**src/rtl/multiplier_pkg.sv**
```systemverilog
// Shared types and sizing helpers for the sequential shift-and-add multiplier.
package multiplier_pkg;

    typedef enum logic [1:0] {
        IDLE    = 2'd0,
        WORKING = 2'd1,
        DONE    = 2'd2
    } mult_state_t;

    // Step counter width; never narrower than one bit.
    function automatic int cnt_width(input int width);
        return (width <= 2) ? 1 : $clog2(width);
    endfunction

endpackage

```
**src/rtl/seq_multiplier_datapath.sv**
```systemverilog
// Datapath: accumulator A, multiplier/low-product Q, multiplicand M and mode bit.
// One shift-and-add step per do_shift; the last signed step subtracts because
// the multiplier MSB carries negative weight in two's complement.
module seq_multiplier_datapath
    import multiplier_pkg::*;
#(
    parameter int WIDTH = 8
) (
    input  logic                 clock,
    input  logic                 reset_n,
    input  logic                 i_do_init,
    input  logic                 i_do_shift,
    input  logic                 i_do_clear,
    input  logic                 i_last_step,
    input  logic                 i_is_signed,
    input  logic [WIDTH-1:0]     i_multiplicand,
    input  logic [WIDTH-1:0]     i_multiplier,
    output logic [2*WIDTH-1:0]   o_product
);

    logic [WIDTH:0]   r_a;
    logic [WIDTH-1:0] r_q;
    logic [WIDTH-1:0] r_m;
    logic             r_sgn;

    logic [WIDTH:0]   w_addend;
    logic [WIDTH:0]   w_sum;
    logic             w_fill;

    // Add/subtract selection and arithmetic fill bit for the right shift.
    always_comb begin
        w_addend = r_sgn ? {r_m[WIDTH-1], r_m} : {1'b0, r_m};
        w_sum    = r_a;
        if (r_q[0]) begin
            w_sum = (r_sgn && i_last_step) ? (r_a - w_addend) : (r_a + w_addend);
        end
        w_fill = r_sgn & w_sum[WIDTH];
    end

    // Operand capture, per-step shift, and abort clear of the product registers.
    always_ff @(posedge clock or negedge reset_n) begin
        if (!reset_n) begin
            r_a   <= '0;
            r_q   <= '0;
            r_m   <= '0;
            r_sgn <= 1'b0;
        end else if (i_do_clear) begin
            r_a <= '0;
            r_q <= '0;
        end else if (i_do_init) begin
            r_a   <= '0;
            r_q   <= i_multiplier;
            r_m   <= i_multiplicand;
            r_sgn <= i_is_signed;
        end else if (i_do_shift) begin
            {r_a, r_q} <= {w_fill, w_sum, r_q[WIDTH-1:1]};
        end
    end

    assign o_product = {r_a[WIDTH-1:0], r_q};

endmodule

```
**src/rtl/seq_multiplier.sv**
```systemverilog
// Sequential shift-and-add multiplier, unsigned or two's-complement signed.
// Level start/ready handshake; abort cancels from any state.
//
// state   | meaning
// IDLE    | waiting for start; product holds last result (or 0)
// WORKING | one shift-add step per cycle, WIDTH steps total
// DONE    | ready=1; wait for start to drop before returning to IDLE
module seq_multiplier
    import multiplier_pkg::*;
#(
    parameter int WIDTH = 8
) (
    input  logic                 clock,
    input  logic                 reset_n,
    input  logic                 start,
    input  logic                 is_signed,
    input  logic [WIDTH-1:0]     multiplicand,
    input  logic [WIDTH-1:0]     multiplier,
    input  logic                 abort,
    output logic                 ready,
    output logic                 busy,
    output logic [2*WIDTH-1:0]   product
);

    localparam int             CW       = cnt_width(WIDTH);
    localparam logic [CW-1:0]  CNT_INIT = CW'(WIDTH - 1);

    mult_state_t     r_state;
    mult_state_t     w_next;
    logic [CW-1:0]   r_count;
    logic            w_do_init;
    logic            w_do_shift;
    logic            w_do_clear;
    logic            w_last_step;

    assign w_last_step = (r_count == '0);

    // State register.
    always_ff @(posedge clock or negedge reset_n) begin
        if (!reset_n) begin
            r_state <= IDLE;
        end else begin
            r_state <= w_next;
        end
    end

    // Next-state and datapath controls; abort overrides everything.
    always_comb begin
        w_next     = r_state;
        w_do_init  = 1'b0;
        w_do_shift = 1'b0;
        w_do_clear = 1'b0;
        if (abort) begin
            w_next     = IDLE;
            w_do_clear = 1'b1;
        end else begin
            unique case (r_state)
                IDLE: begin
                    if (start) begin
                        w_do_init = 1'b1;
                        w_next    = WORKING;
                    end
                end
                WORKING: begin
                    w_do_shift = 1'b1;
                    if (w_last_step) begin
                        w_next = DONE;
                    end
                end
                DONE: begin
                    if (!start) begin
                        w_next = IDLE;
                    end
                end
                default: w_next = IDLE;
            endcase
        end
    end

    // Step down-counter; terminal count marks the final step.
    always_ff @(posedge clock or negedge reset_n) begin
        if (!reset_n) begin
            r_count <= '0;
        end else if (w_do_init) begin
            r_count <= CNT_INIT;
        end else if (w_do_shift && !w_last_step) begin
            r_count <= r_count - 1'b1;
        end
    end

    assign ready = (r_state == DONE);
    assign busy  = (r_state == WORKING);

    seq_multiplier_datapath #(
        .WIDTH (WIDTH)
    ) u_datapath (
        .clock          (clock),
        .reset_n        (reset_n),
        .i_do_init      (w_do_init),
        .i_do_shift     (w_do_shift),
        .i_do_clear     (w_do_clear),
        .i_last_step    (w_last_step),
        .i_is_signed    (is_signed),
        .i_multiplicand (multiplicand),
        .i_multiplier   (multiplier),
        .o_product      (product)
    );

endmodule

```
**config.mk**
```make
export PLATFORM = ihp-sg13g2
export DESIGN_NAME = seq_multiplier
export DESIGN_NICKNAME = d
export VERILOG_FILES = /design/src/rtl/multiplier_pkg.sv /design/src/rtl/seq_multiplier_datapath.sv /design/src/rtl/seq_multiplier.sv
export SDC_FILE = /design/constraint.sdc
export NUM_CORES = 1
export LEC_CHECK = 0
export BUFFER_PORTS_ARGS = -buffer_cell sg13g2_buf_1
export CAP_MARGIN = 40
export CORE_MARGIN = 25
export CORE_UTILIZATION = 40
export CTS_BUF_LIST = sg13g2_buf_16
export DETAILED_ROUTE_END_ITERATION = 10
export GPL_TIMING_DRIVEN = 0
export PLACE_DENSITY = 0.6
export SLEW_MARGIN = 20
export SYNTH_ARGS = -nofsm -noshare
export SYNTH_HDL_FRONTEND = slang
export SYNTH_SLANG_ARGS = --single-unit
```
**constraint.sdc**
```tcl
create_clock -name clock -period 4.5 [get_ports clock]
set_input_delay 0.225 -clock clock [delete_from_list [all_inputs] [get_ports clock]]
set_output_delay 0.225 -clock clock [all_outputs]
set_load 0.01 [all_outputs]
```
# After elaboration in Yosys (flattened, before gate mapping)
# Cells that the tools add are included.
# word_totals
reg_bits	31
latch_bits	0
mem_bits_rw	0
mem_bits_ro	0
out_inout_bits	18
wordCells	47
memories	0
# classes
n_addsub	3
mul	0
div_mod_pow	0
magnitude_cmp	0
eq_ne	5
n_shift	0
muxes	22
bitwise	2
reduce_logical	9
# op_table
cell	n
$mux 9	6
$mux 8	3
$add 9x9->9	1
$sub 9x9->9	1
$mux 2	4
$mux 1	6
$mux 3	2
$ne 3x3->1 const B	2
$pmux 2 s3	1
$logic_not 3->1	1
$ne 3x2->1 const B	1
$reduce_and 3->1	1
$reduce_bool 3->1	1
$sub 3x1->3 const B	1
$eq 2x1->1 const B	1
$eq 2x2->1 const B	1
$logic_and 1x1->1	2
$logic_not 2->1	1
$reduce_and 2->1	1
$reduce_bool 2->1	1
$and 1x1->1	1
$logic_not 1->1	1
$not 1->1	1

# Longest topological paths before layout
# Gate-level depths: netlist of the first run.
# logic_depth
ltp_word	8
mapped_depth	11

# Cells and area by module
# Synthesis of the first run repeated with hierarchy kept, for this count alone.
# hier_totals
cells_unflattened	303
hier_area_um2	4247.4
# by_module_without_submodules
module	n_inst	cells_each	area_per_inst_um2
seq_multiplier_datapath	1	275	3792.1
seq_multiplier	1	28	455.4

# Worst setup path after synthesis of the first run
# OpenSTA, ideal clock, no wires.
# synth_path
path_kind	register to register
from	reg r_count[0]
to	reg u_datapath.r_a[8]
t_arrival_ns	1.477
required_time_ns	4.376
slack_ns	2.899
stages_incl_launch_ff	12
path_cell_list	dfrbpq_1 -> nor3_2 -> buf_8 -> a22oi_1 -> xnor2_1 -> a22oi_1 -> nand4_1 -> nand3_1 -> o21ai_1 -> nor4_2 -> xnor2_1 -> o21ai_1
# synth_via
elab_chain_len	8
# synth_rtl
element	line_no	source
from (decl)	seq_multiplier.sv:30	logic [CW-1:0] r_count;
from (signal assigned)	seq_multiplier.sv:87	r_count <= r_count - 1'b1;
$logic_not 3->1	seq_multiplier.sv:36	assign w_last_step = (r_count == '0);
$logic_and 1x1->1	seq_multiplier_datapath.sv:35	w_sum = (r_sgn && i_last_step) ? (r_a - w_addend) : (r_a + w_addend);
$mux 9	seq_multiplier_datapath.sv:35	
$mux 9	seq_multiplier_datapath.sv:34	if (r_q[0]) begin
$and 1x1->1	seq_multiplier_datapath.sv:37	w_fill = r_sgn & w_sum[WIDTH];
$mux 9	seq_multiplier_datapath.sv:55	end else if (i_do_shift) begin
$mux 9	seq_multiplier_datapath.sv:50	end else if (i_do_init) begin
$mux 9	seq_multiplier_datapath.sv:47	end else if (i_do_clear) begin
to (signal assigned)	seq_multiplier_datapath.sv:56	{r_a, r_q} <= {w_fill, w_sum, r_q[WIDTH-1:1]};
to (decl)	seq_multiplier_datapath.sv:21	logic [WIDTH:0] r_a;
# No other way between the ends. The select of a mux whose other input is x is not followed.
# A chain may end at the register's enable or synchronous reset.

# Worst setup path after layout of the first run
# layout_path
from	reg r_count[0]
to	reg u_datapath.r_a[6]
# layout_via
elab_chain_len	7
# layout_rtl
element	line_no
$logic_not 3->1	seq_multiplier.sv:36
$logic_and 1x1->1	seq_multiplier_datapath.sv:35
$mux 9	seq_multiplier_datapath.sv:35
$mux 9	seq_multiplier_datapath.sv:34
$mux 9	seq_multiplier_datapath.sv:55
$mux 9	seq_multiplier_datapath.sv:50
$mux 9	seq_multiplier_datapath.sv:47
# No other way between the ends. The select of a mux whose other input is x is not followed.

==> flow_summary.yaml, run 1 <==
run_status:
  outcome: "complete, no violations"
critical_path:
  rrSetupSlack_ns: 2.45
  crit_path_start_kind: "flip-flop"
  cp.arrival_ns: 2.07
  max_stage_delay_ns: 0.24
  r2r-end: "u_datapath.r_a[6]$_DFFE_PN0P_"
  worst_r2r_startpoint: "r_count[0]$_DFFE_PN0P_"
  r2r_cells: 12
  crit_slowest_cell: "xnor2_1"
  crit_chain: "nor3_2 > buf_8 > buf_1 > a22oi_1 > xnor2_1 > nand2_1 > a21oi_1 > nand3_1 > o21ai_1 > nand4_1 > xnor2_1 > o21ai_1"
  end_kind: "flip-flop"
  crit_required_ns: 4.52
  critPathKind: "reg2reg"
  critPathMaxFanout: 8
floorplanning:
  n_tap_cell: 0
  io_pins: 39
  die-area_sq_um: 21200
  initial_utilization_pct: 42.5
  die_width_um: 146
  die_height_um: 146
  core_sq_um: 8620
  num_rows: 24
route:
  dr.pass1.iters: 4
  wl_per_cell_um: 24.2
  drt_iter0_drc: 68
  avgViaCountPerCell: 5.93
  route.antenna.remaining_nets: 0
  vias: 1797
  routed_wl_mm: 7.34
  drc: 0
cts:
  cts-htree-levels: 3
  cts-root-buf: "buf_16"
  postCtsSetupRepairBufs: 0
  cts.sinks: 31
  clk_latency_ns: 0.16
  cts_made_buffers: 9
  cts_resized: 0
  cts_max_path_buffers: 2
  hold_buffers: 0
  clk_pin_slew_ns: 0.02
  cts_tree: "built"
logic_synthesis:
  synth_area_leaders: "dfrbpq_1 (41%), mux2_1 (6.9%), xnor2_1 (6.3%), o21ai_1 (6.2%), nand2_1 (4.6%)"
  syn_nets: 260
  synthCells: 239
  synth_warnings: 1
  synth_most_common_cell: "dfrbpq_1"
  synthMuxAreaShare_pct: 6.93
  synth_compound_area_share_pct: 13.8
  synth_comb_area_leader: "simple AND/OR/NAND/NOR gates"
  netlist_top_cells_count: "dfrbpq_1 (31), o21ai_1 (25), nand2_1 (23)"
  ys_seq_elements: 31
  syn_area_sq_um: 3670
  yosysTopAreaCellShare_pct: 41.4
  synthFlopType: "dfrbpq_1"
  avgSynthCellArea_sq_um: 15.3
  synth-xor-area-share_pct: 8.32
  ys_seq_area_share_pct: 41.4
  ys_types: 31
  synth_top_area_cell: "dfrbpq_1"
  synth-simple-area-share_pct: 21.7
sta:
  rsz0062_at_grt: "no"
  timing.final.crit_share_pct: 45.6
  slew_viol_final: 0
  relSlewSlack_pct: 81.1
  finalSetupTns_ns: 0
  finalClockSkew_ns: 0.00218
  max_freq_mhz: 488
  min_period_ns: 2.05
  max_slew.worst_pin.slew_ns: 0.475
  hold_violations: 0
  drv_fanout: 0
  setup_viol: 0
cells_and_area:
  syn2layout_area_growth_pct: 22.0
  fin_cells: 303
  drive_above_1_share_pct: 5.94
  ff_latch_area_sq_um: 1520
  multiInputGateArea_sq_um: 1860
  num-fill-cells: 516
  antenna_cells: 0
  final_nets: 325
min_path:
  hold-path-cell-count: 3
  holdPathEnd: "u_datapath.r_m[7]$_DFFE_PN0P_"
  hold_class: "in2reg"
  hp-start: "multiplicand[7]"
pwr:
  powerDensity_nw_per_um2: 219
  ir_drop_mv: 4.89
  p_leak_nw: 282
run:
  drv_cap: 0
placement:
  placed_cells: 293
  finalWeightedCongestion: 0.485
  io_buffers: 38
  hpwl_mm: 5.86
grt:
  antenna_found_initial: 0
  grt_pass1_wl_mm: 11.8
  grt_max_degree: 9
  overflow: 0
  grt_usage_pct: 4.97
  grt_pass1_vias: 1831
## critical path, delay by kind of cell, from the launching register on
| kind | cells | cell delay (ns) |
|---|---|---|
| AND/OR/NAND/NOR | 4 | 0.64 |
| AO/OA/AOI/OAI | 4 | 0.42 |
| XOR/XNOR | 2 | 0.36 |
| buffers and inverters | 2 | 0.28 |
| flip-flops | 1 | 0.22 |
## logic make-up (layout without fill, tap and decap cells)
group           count (synthesis)  in the layout
compound gates                 51             51
xor+xnor                       21             21
buf+inv                        38            102
flops                          31             31
mux                            14             14
simple gates                   84             84
## where the power goes
part	internal (mW)	total [mW]	switching, mW
sequential	0.408	0.425	0.0172
combinational	0.0740	0.163	0.0889
clock	0.290	0.390	0.0991
total	0.772	0.978	0.205
## metrics by stage
step / setup WS, ns / hold slack, ns / total power [mW] / utilization [%] / instance area (sq um)
after global placement: 2.68 / 0.285 / 0.581 / 45.7 / 3940
after CTS: 2.47 / 0.211 / 0.982 / 51.9 / 4470
final: 2.45 / 0.222 / 0.978 / 51.9 / 4470
after global routing: 2.25 / 0.226 / 1.02 / 51.9 / 4470
after floorplan: 2.90 / 0.272 / 0.546 / - / 3670
after detailed placement: 2.48 / 0.291 / 0.591 / 47.1 / 4060
## sequential cells by signal, indices dropped and copies added (netlist names)
register          cells
u_datapath.r_m        8
u_datapath.r_q        8
u_datapath.r_sgn      1
u_datapath.r_a        9
r_state               2
r_count               3
## layout make-up
cell class                 count  area share, %
multi-input combinational    170           41.6
sequential                    31           34.0
clock buffer                   9           9.13
timing repair buffer          54           8.77
buffer                        18           3.98
inverter                      20           2.44
clock inverter                 1          0.122
## metal layers
metal | share of wire [%] | up-vias | wire (um) | global-route usage (%)
Metal5 | 0 | - | 0 | 0
Metal4 | 1.4 | 0 | 106 | 0
Metal3 | 44 | 30 | 3230 | 8.16
Metal2 | 54 | 794 | 4000 | 12.1
Metal1 | - | 973 | - | -
## cells in the final DEF, fill, tap and decap left out, drive strengths merged, types with 6 or more instances in the layout
master  instances
nor2           13
o21ai          25
a21oi          11
inv            21
buf            81
nand3           6
nand2          23
nor4            6
nor3            6
a22oi          12
xnor2          16
mux2           14
dfrbpq         31
## worst max path at each step
| stage | startpoint | to | slack [ns] | cells after the start |
|---|---|---|---|---|
| after floorplan | r_count[0]$_DFFE_PN0P_ | u_datapath.r_a[8]$_DFFE_PN0P_ | 2.90 | 11 |
| after global placement | r_count[0]$_DFFE_PN0P_ | u_datapath.r_a[8]$_DFFE_PN0P_ | 2.68 | 11 |
| after detailed placement | r_count[0]$_DFFE_PN0P_ | u_datapath.r_a[8]$_DFFE_PN0P_ | 2.48 | 12 |
| after CTS | r_count[0]$_DFFE_PN0P_ | u_datapath.r_a[8]$_DFFE_PN0P_ | 2.47 | 12 |
| after global routing | r_count[0]$_DFFE_PN0P_ | u_datapath.r_a[8]$_DFFE_PN0P_ | 2.25 | 12 |
| final | r_count[0]$_DFFE_PN0P_ | u_datapath.r_a[6]$_DFFE_PN0P_ | 2.45 | 12 |
No activity file was read; power rests on OpenSTA's default activity.
==> run 2, diff against run 1 <==
ABC_AREA = 1   (was not set)
PLACE_DENSITY = 0.64   (was 0.6)
clock period = 1.7 ns   (was 4.5 ns; I/O delays follow)
==> run 2 against run 1 <==
Compared with the run above:
- register-to-register slack worse by 2.5 ns
- the flow now finishes with violations (negative setup slack)
- synthesized area is 9.2% lower
- sequential share of layout area is 1.9 points higher
- first-iteration DRC count is 110% higher
- design area is 5.2% lower
- maximum frequency is 14% higher
- sequential power grew to 2.7 times the previous value
- via count is 6.5% lower
- power grew to 2.6 times the previous value
- die area is 6.1% lower
- largest power group unchanged
- critical path type unchanged
==> flow_summary.yaml, run 2 <==
logic_synthesis:
  synth_compound_area_share_pct: 13.6
  avgSynthCellArea_sq_um: 13.9
  syn_nets: 261
  synth_top_area_cell: "dfrbpq_1"
  syn_area_sq_um: 3330
  synth_most_common_cell: "nand2_1"
  synth-xor-area-share_pct: 8.29
  synth_warnings: 1
  synthFlopType: "dfrbpq_1"
  synth-simple-area-share_pct: 23.9
  ys_types: 21
  ys_seq_elements: 31
  synth_area_leaders: "dfrbpq_1 (46%), nand2_1 (9.2%), o21ai_1 (8.7%), xnor2_1 (8.3%), nor2_1 (5.0%)"
  netlist_top_cells_count: "nand2_1 (42), o21ai_1 (32), dfrbpq_1 (31)"
  yosysTopAreaCellShare_pct: 45.6
  synthMuxAreaShare_pct: 0.545
  synthCells: 240
  ys_seq_area_share_pct: 45.6
  synth_comb_area_leader: "simple AND/OR/NAND/NOR gates"
sta:
  drv_fanout: 0
  finalClockSkew_ns: 0.00178
  max_freq_mhz: 558
  finalSetupTns_ns: -0.167
  min_period_ns: 1.79
  max_slew.worst_pin.slew_ns: 0.366
  rsz0062_at_grt: "yes"
  relSlewSlack_pct: 85.4
  hold_violations: 0
  timing.final.ws_setup_ns: -0.0936
  slew_viol_final: 0
  setup_viol: 2
  timing.final.crit_share_pct: 106
route:
  drc: 0
  wl_per_cell_um: 22.1
  wl_metal3_mm: 2.94
  route.metal4.wl_um: 81
  drt_iter0_drc: 140
  metal2Wirelength_mm: 3.97
  dr.pass1.iters: 4
  route.antenna.remaining_nets: 0
  routed_wl_mm: 6.98
  avgViaCountPerCell: 5.32
  vias: 1680
placement:
  io_buffers: 38
  finalWeightedCongestion: 0.481
  place_area_sq_um: 3680
  hpwl_mm: 5.19
critical_path:
  crit_chain: "nor2_2 > nand3_1 > buf_4 > o21ai_1 > xnor2_1 > nor2_2 > o21ai_1 > nand2_1 > nand2_2 > nand2_2 > nand2_2 > nand2_2 > nand2_2 > nand2_2 > nand2_2 > nand2_2 > nand3_1 > nand2_2 > o21ai_1 > nand2_1 > o21ai_1"
  worst_r2r_startpoint: "r_count[1]$_DFFE_PN0P_"
  end_kind: "flip-flop"
  critPathKind: "reg2reg"
  crit_path_start_kind: "flip-flop"
  crit_slowest_cell: "dfrbpq_2"
  cp-startpoint: "r_count[1]$_DFFE_PN0P_"
  max_stage_delay_ns: 0.18
  cp.arrival_ns: 1.81
  crit_top_cell: "nand2_2"
  crit_required_ns: 1.72
  critPathMaxFanout: 6
floorplanning:
  die_height_um: 141
  num_rows: 23
  n_tap_cell: 0
  die_width_um: 141
  initial_utilization_pct: 42.2
  io_pins: 39
  core_sq_um: 7890
  die-area_sq_um: 19900
run_status:
  violations: "negative setup slack"
  outcome: "finished with violations"
cts:
  cts_made_buffers: 9
  cts-htree-levels: 3
  cts.sinks: 31
  cts-root-buf: "buf_16"
  clk_pin_slew_ns: 0.02
  cts_tree: "built"
  hold_buffers: 0
  clk_latency_ns: 0.16
  cts_max_path_buffers: 2
grt:
  overflow: 0
  antenna_found_initial: 0
  grt_pass1_wl_mm: 11.0
  gr-usage-metal3_pct: 8.00
  grt_max_degree: 9
  grt_usage_pct: 5.01
  busiest_layer: "Metal2"
  metal2_usage_pct: 12.6
  grt_pass1_vias: 1712
  use_metal4_pct: 0
cells_and_area:
  largest_register_ffs: 9
  final_nets: 338
  antenna_cells: 0
  drive_above_1_share_pct: 9.18
  final_cell_mix: "buf_1 (78), nand2_1 (42), o21ai_1 (32), inv_1 (30), dfrbpq_1 (29)"
  biggestRegsByFlops: "u_datapath.r_a x9, u_datapath.r_m x8, u_datapath.r_q x8"
  syn2layout_area_growth_pct: 27.4
  top_register: "u_datapath.r_a"
  design_area_sq_um: 4240
  mostFrequentLayoutCell: "buf_1"
min_path:
  hp-start: "is_signed"
  hold_class: "in2reg"
pwr:
  p_leak_nw: 248
  p_total_mw: 2.54
  ir_drop_mv: 4.38
  powerDensity_nw_per_um2: 600
run:
  drv_cap: 0
run 2: worst max-delay path, delay by kind of cell (launching register included):
kind | cells | cell delay [ns]
xor+xnor | 1 | 0.15
simple gates | 15 | 0.88
compound gates | 4 | 0.33
flops | 1 | 0.18
buf+inv | 1 | 0.11
run 2: cell type report:
cell class                 instances  area (sq um)
multi-input combinational        166          1560
timing repair buffer              66           479
buffer                            14           111
clock inverter                     1          5.44
sequential                        31          1520
inverter                          29           158
fill                             472          3650
clock buffer                       9           408
run 2: power breakdown:
group / internal, mW / total [mW] / switching, mW
Sequential: 1.09 / 1.13 / 0.0363
Clock: 0.768 / 1.03 / 0.266
Combinational: 0.167 / 0.383 / 0.216
run 2: worst paths after layout:
check / to / slack (ns) / cells past startpoint
min in group asynchronous: u_datapath.r_m[3]$_DFFE_PN0P_ / 0.39 / 2
min: u_datapath.r_sgn$_DFFE_PN0P_ / 0.10 / 3
max reg2reg: u_datapath.r_a[7]$_DFFE_PN0P_ / -0.09 / 21
min reg2reg: u_datapath.r_a[8]$_DFFE_PN0P_ / 0.30 / 2
max: u_datapath.r_a[7]$_DFFE_PN0P_ / -0.09 / 21
max in group asynchronous: u_datapath.r_m[2]$_DFFE_PN0P_ / 1.01 / 3
run 2: cell families after synthesis:
group	after synthesis
AOI/OAI and AO/OA	48
buffers and inverters	43
muxes	1
DFF	31
and+or+nand+nor	98
xor gates and xnor gates	19
run 2: stage by stage:
step                      setup WS (ns)  hold slack [ns]  instances  utilization, %
after floorplan                  0.0880            0.182        240               -
after global placement          -0.0845            0.263        278            45.7
after detailed placement         -0.121            0.266        288            46.6
after CTS                       -0.0665           0.0976        318            53.9
after global routing             -0.313            0.103        316            53.8
final                           -0.0936            0.102        316            53.8
run 2: metal layers:
layer,share of wire (%),vias up
Metal1,-,940
Metal2,57,725
Metal3,42,15
Metal4,1.2,0
Metal5,0,-
run 2: repair_timing:
item | in CTS | in global routing
pin swaps | 8 | 5
resized for setup | 4 | 1
setup buffers | 21 | 4
endpoints found under the setup margin | 2 | 5
==> run 3, diff against run 2 <==
ABC_AREA = 0   (was 1)
PLACE_DENSITY = 0.63   (was 0.64)
SLEW_MARGIN = not set   (was 20)
==> run 3 against run 2 <==
Compared with the run above:
- global-route usage is 0.19 points higher
- register-to-register slack about the same
- combinational power rose by 32%
- critical endpoint is now u_datapath.r_a[8]$_DFFE_PN0P_
- largest cell class unchanged
- clock skew is 0.00095 ns higher
- the flow still finishes with violations (negative setup slack)
- sequential power is essentially flat
- first-iteration DRC count decreased by 36%
==> flow_summary.yaml, run 3 (synthesis results as in run 1) <==
sta:
  max_slew.worst_pin.slew_ns: 0.354
  rsz0062_at_grt: "yes"
  finalClockSkew_ns: 0.00272
  slew_viol_final: 0
  timing.final.ws_setup_ns: -0.101
  hold_ws_ns: 0.0834
  relSlewSlack_pct: 85.9
  drv_fanout: 0
  hold_violations: 0
  setup_viol: 4
  max_freq_mhz: 555
  min_period_ns: 1.80
  timing.final.crit_share_pct: 106
floorplanning:
  initial_utilization_pct: 42.5
  die_height_um: 146
  io_pins: 39
  num_rows: 24
  n_tap_cell: 0
  die_width_um: 146
  die-area_sq_um: 21200
  core_sq_um: 8620
cells_and_area:
  antenna_cells: 0
  final_cell_mix: "buf_1 (81), dfrbpq_1 (28), o21ai_1 (25), nand2_1 (23), inv_1 (21)"
  fin_cells: 325
  syn2layout_area_growth_pct: 29.5
  drive_above_1_share_pct: 10.8
  biggestRegsByFlops: "u_datapath.r_a x9, u_datapath.r_m x8, u_datapath.r_q x8"
  top_register: "u_datapath.r_a"
  mostFrequentLayoutCell: "buf_1"
  largest_register_ffs: 9
  final_nets: 347
min_path:
  holdPathEnd: "u_datapath.r_m[4]$_DFFE_PN0P_"
  hold_class: "in2reg"
  hp-start: "multiplicand[4]"
  hold-path-cell-count: 3
critical_path:
  crit_top_cell: "buf_2"
  r2r_cells: 13
  critPathKind: "reg2reg"
  end_kind: "flip-flop"
  crit_required_ns: 1.73
  critPathMaxFanout: 3
  cp.arrival_ns: 1.83
  r2r-end: "u_datapath.r_a[8]$_DFFE_PN0P_"
  crit_slowest_cell: "nor4_2"
  rrSetupSlack_ns: -0.10
  crit_path_start_kind: "flip-flop"
  crit_chain: "nor3_2 > buf_2 > a221oi_1 > nor4_2 > buf_2 > a22oi_1 > nand4_1 > nand3_1 > buf_2 > o21ai_1 > nor4_2 > xnor2_1 > o21ai_1"
  max_stage_delay_ns: 0.21
  worst_r2r_startpoint: "r_count[2]$_DFFE_PN0P_"
pwr:
  powerDensity_nw_per_um2: 564
  ir_drop_mv: 5.88
  p_leak_nw: 267
  p_total_mw: 2.68
route:
  drc: 0
  route.antenna.remaining_nets: 0
  vias: 1898
  dr.pass1.iters: 4
  routed_wl_mm: 7.85
  avgViaCountPerCell: 5.84
  drt_iter0_drc: 90
  wl_per_cell_um: 24.1
cts:
  cts_tree: "built"
  cts_max_path_buffers: 2
  cts-htree-levels: 3
  cts.sinks: 31
  hold_buffers: 0
  cts-root-buf: "buf_16"
  cts_made_buffers: 9
  clk_latency_ns: 0.16
  clk_pin_slew_ns: 0.02
run_status:
  violations: "negative setup slack"
  outcome: "finished with violations"
grt:
  grt_pass1_wl_mm: 12.4
  grt_max_degree: 9
  grt_pass1_vias: 1975
  antenna_found_initial: 0
  overflow: 0
  grt_usage_pct: 5.20
placement:
  finalWeightedCongestion: 0.478
  hpwl_mm: 5.91
  pre_cts_slack_ns: -0.332
  io_buffers: 38
  placed_cells: 293
run:
  drv_cap: 0
run 3: worst max-delay path, delay by kind of cell, from the launching register on:
family	cells	cell delay, ns
AND/OR/NAND/NOR	5	0.61
AO/OA/AOI/OAI	4	0.39
buffers and inverters	3	0.36
flip-flops	1	0.18
XOR/XNOR	1	0.12
run 3: cell type report:
cell class                      count  area (sq um)
Clock inverter                      1          5.44
Buffer                             17           154
Multi-Input combinational cell    170          1900
Inverter                           20           109
Sequential cell                    31          1520
Clock buffer                        9           408
Timing Repair Buffer               77           648
Fill cell                         508          3880
run 3: repair_timing:
item / 4_1_cts / 5_1_grt
resized for setup: 21 / 2
setup buffers: 18 / 5
setup endpoints to repair: 6 / 12
hold endpoints to repair: 0 / 0
pin swaps: 20 / 8
run 3: worst max path at each step:
stage | cells past startpoint | slack [ns] | start | endpoint
finish | 13 | -0.10 | r_count[2]$_DFFE_PN0P_ | u_datapath.r_a[8]$_DFFE_PN0P_
global route | 13 | -0.27 | r_count[2]$_DFFE_PN0P_ | u_datapath.r_a[8]$_DFFE_PN0P_
CTS | 13 | -0.05 | r_count[2]$_DFFE_PN0P_ | u_datapath.r_a[8]$_DFFE_PN0P_
detailed placement | 12 | -0.33 | r_count[0]$_DFFE_PN0P_ | u_datapath.r_a[8]$_DFFE_PN0P_
global placement | 10 | -0.13 | r_count[0]$_DFFE_PN0P_ | u_datapath.r_a[8]$_DFFE_PN0P_
floorplan | 11 | 0.1 | r_count[0]$_DFFE_PN0P_ | u_datapath.r_a[8]$_DFFE_PN0P_
run 3: power by group:
part / switching (mW) / internal (mW) / total (mW)
Combinational: 0.261 / 0.243 / 0.504
Sequential: 0.0469 / 1.08 / 1.13
Clock: 0.273 / 0.768 / 1.04
run 3: routing by layer:
| metal | vias to the layer above | wire (um) | track usage (%) |
|---|---|---|---|
| Metal5 | - | 0 | 0 |
| Metal4 | 0 | 77 | 0 |
| Metal3 | 22 | 3290 | 7.74 |
| Metal2 | 850 | 4480 | 13.7 |
| Metal1 | 1026 | - | - |
run 3: per-stage QoR:
stage / cell area (sq um) / TNS (ns) / util (%)
after CTS: 4690 / -0.122 / 54.4
after global routing: 4750 / -1.10 / 55.1
after detailed placement: 4060 / -1.27 / 47.1
final: 4750 / -0.284 / 55.1
after global placement: 3940 / -0.339 / 45.7
after floorplan: 3670 / 0 / -
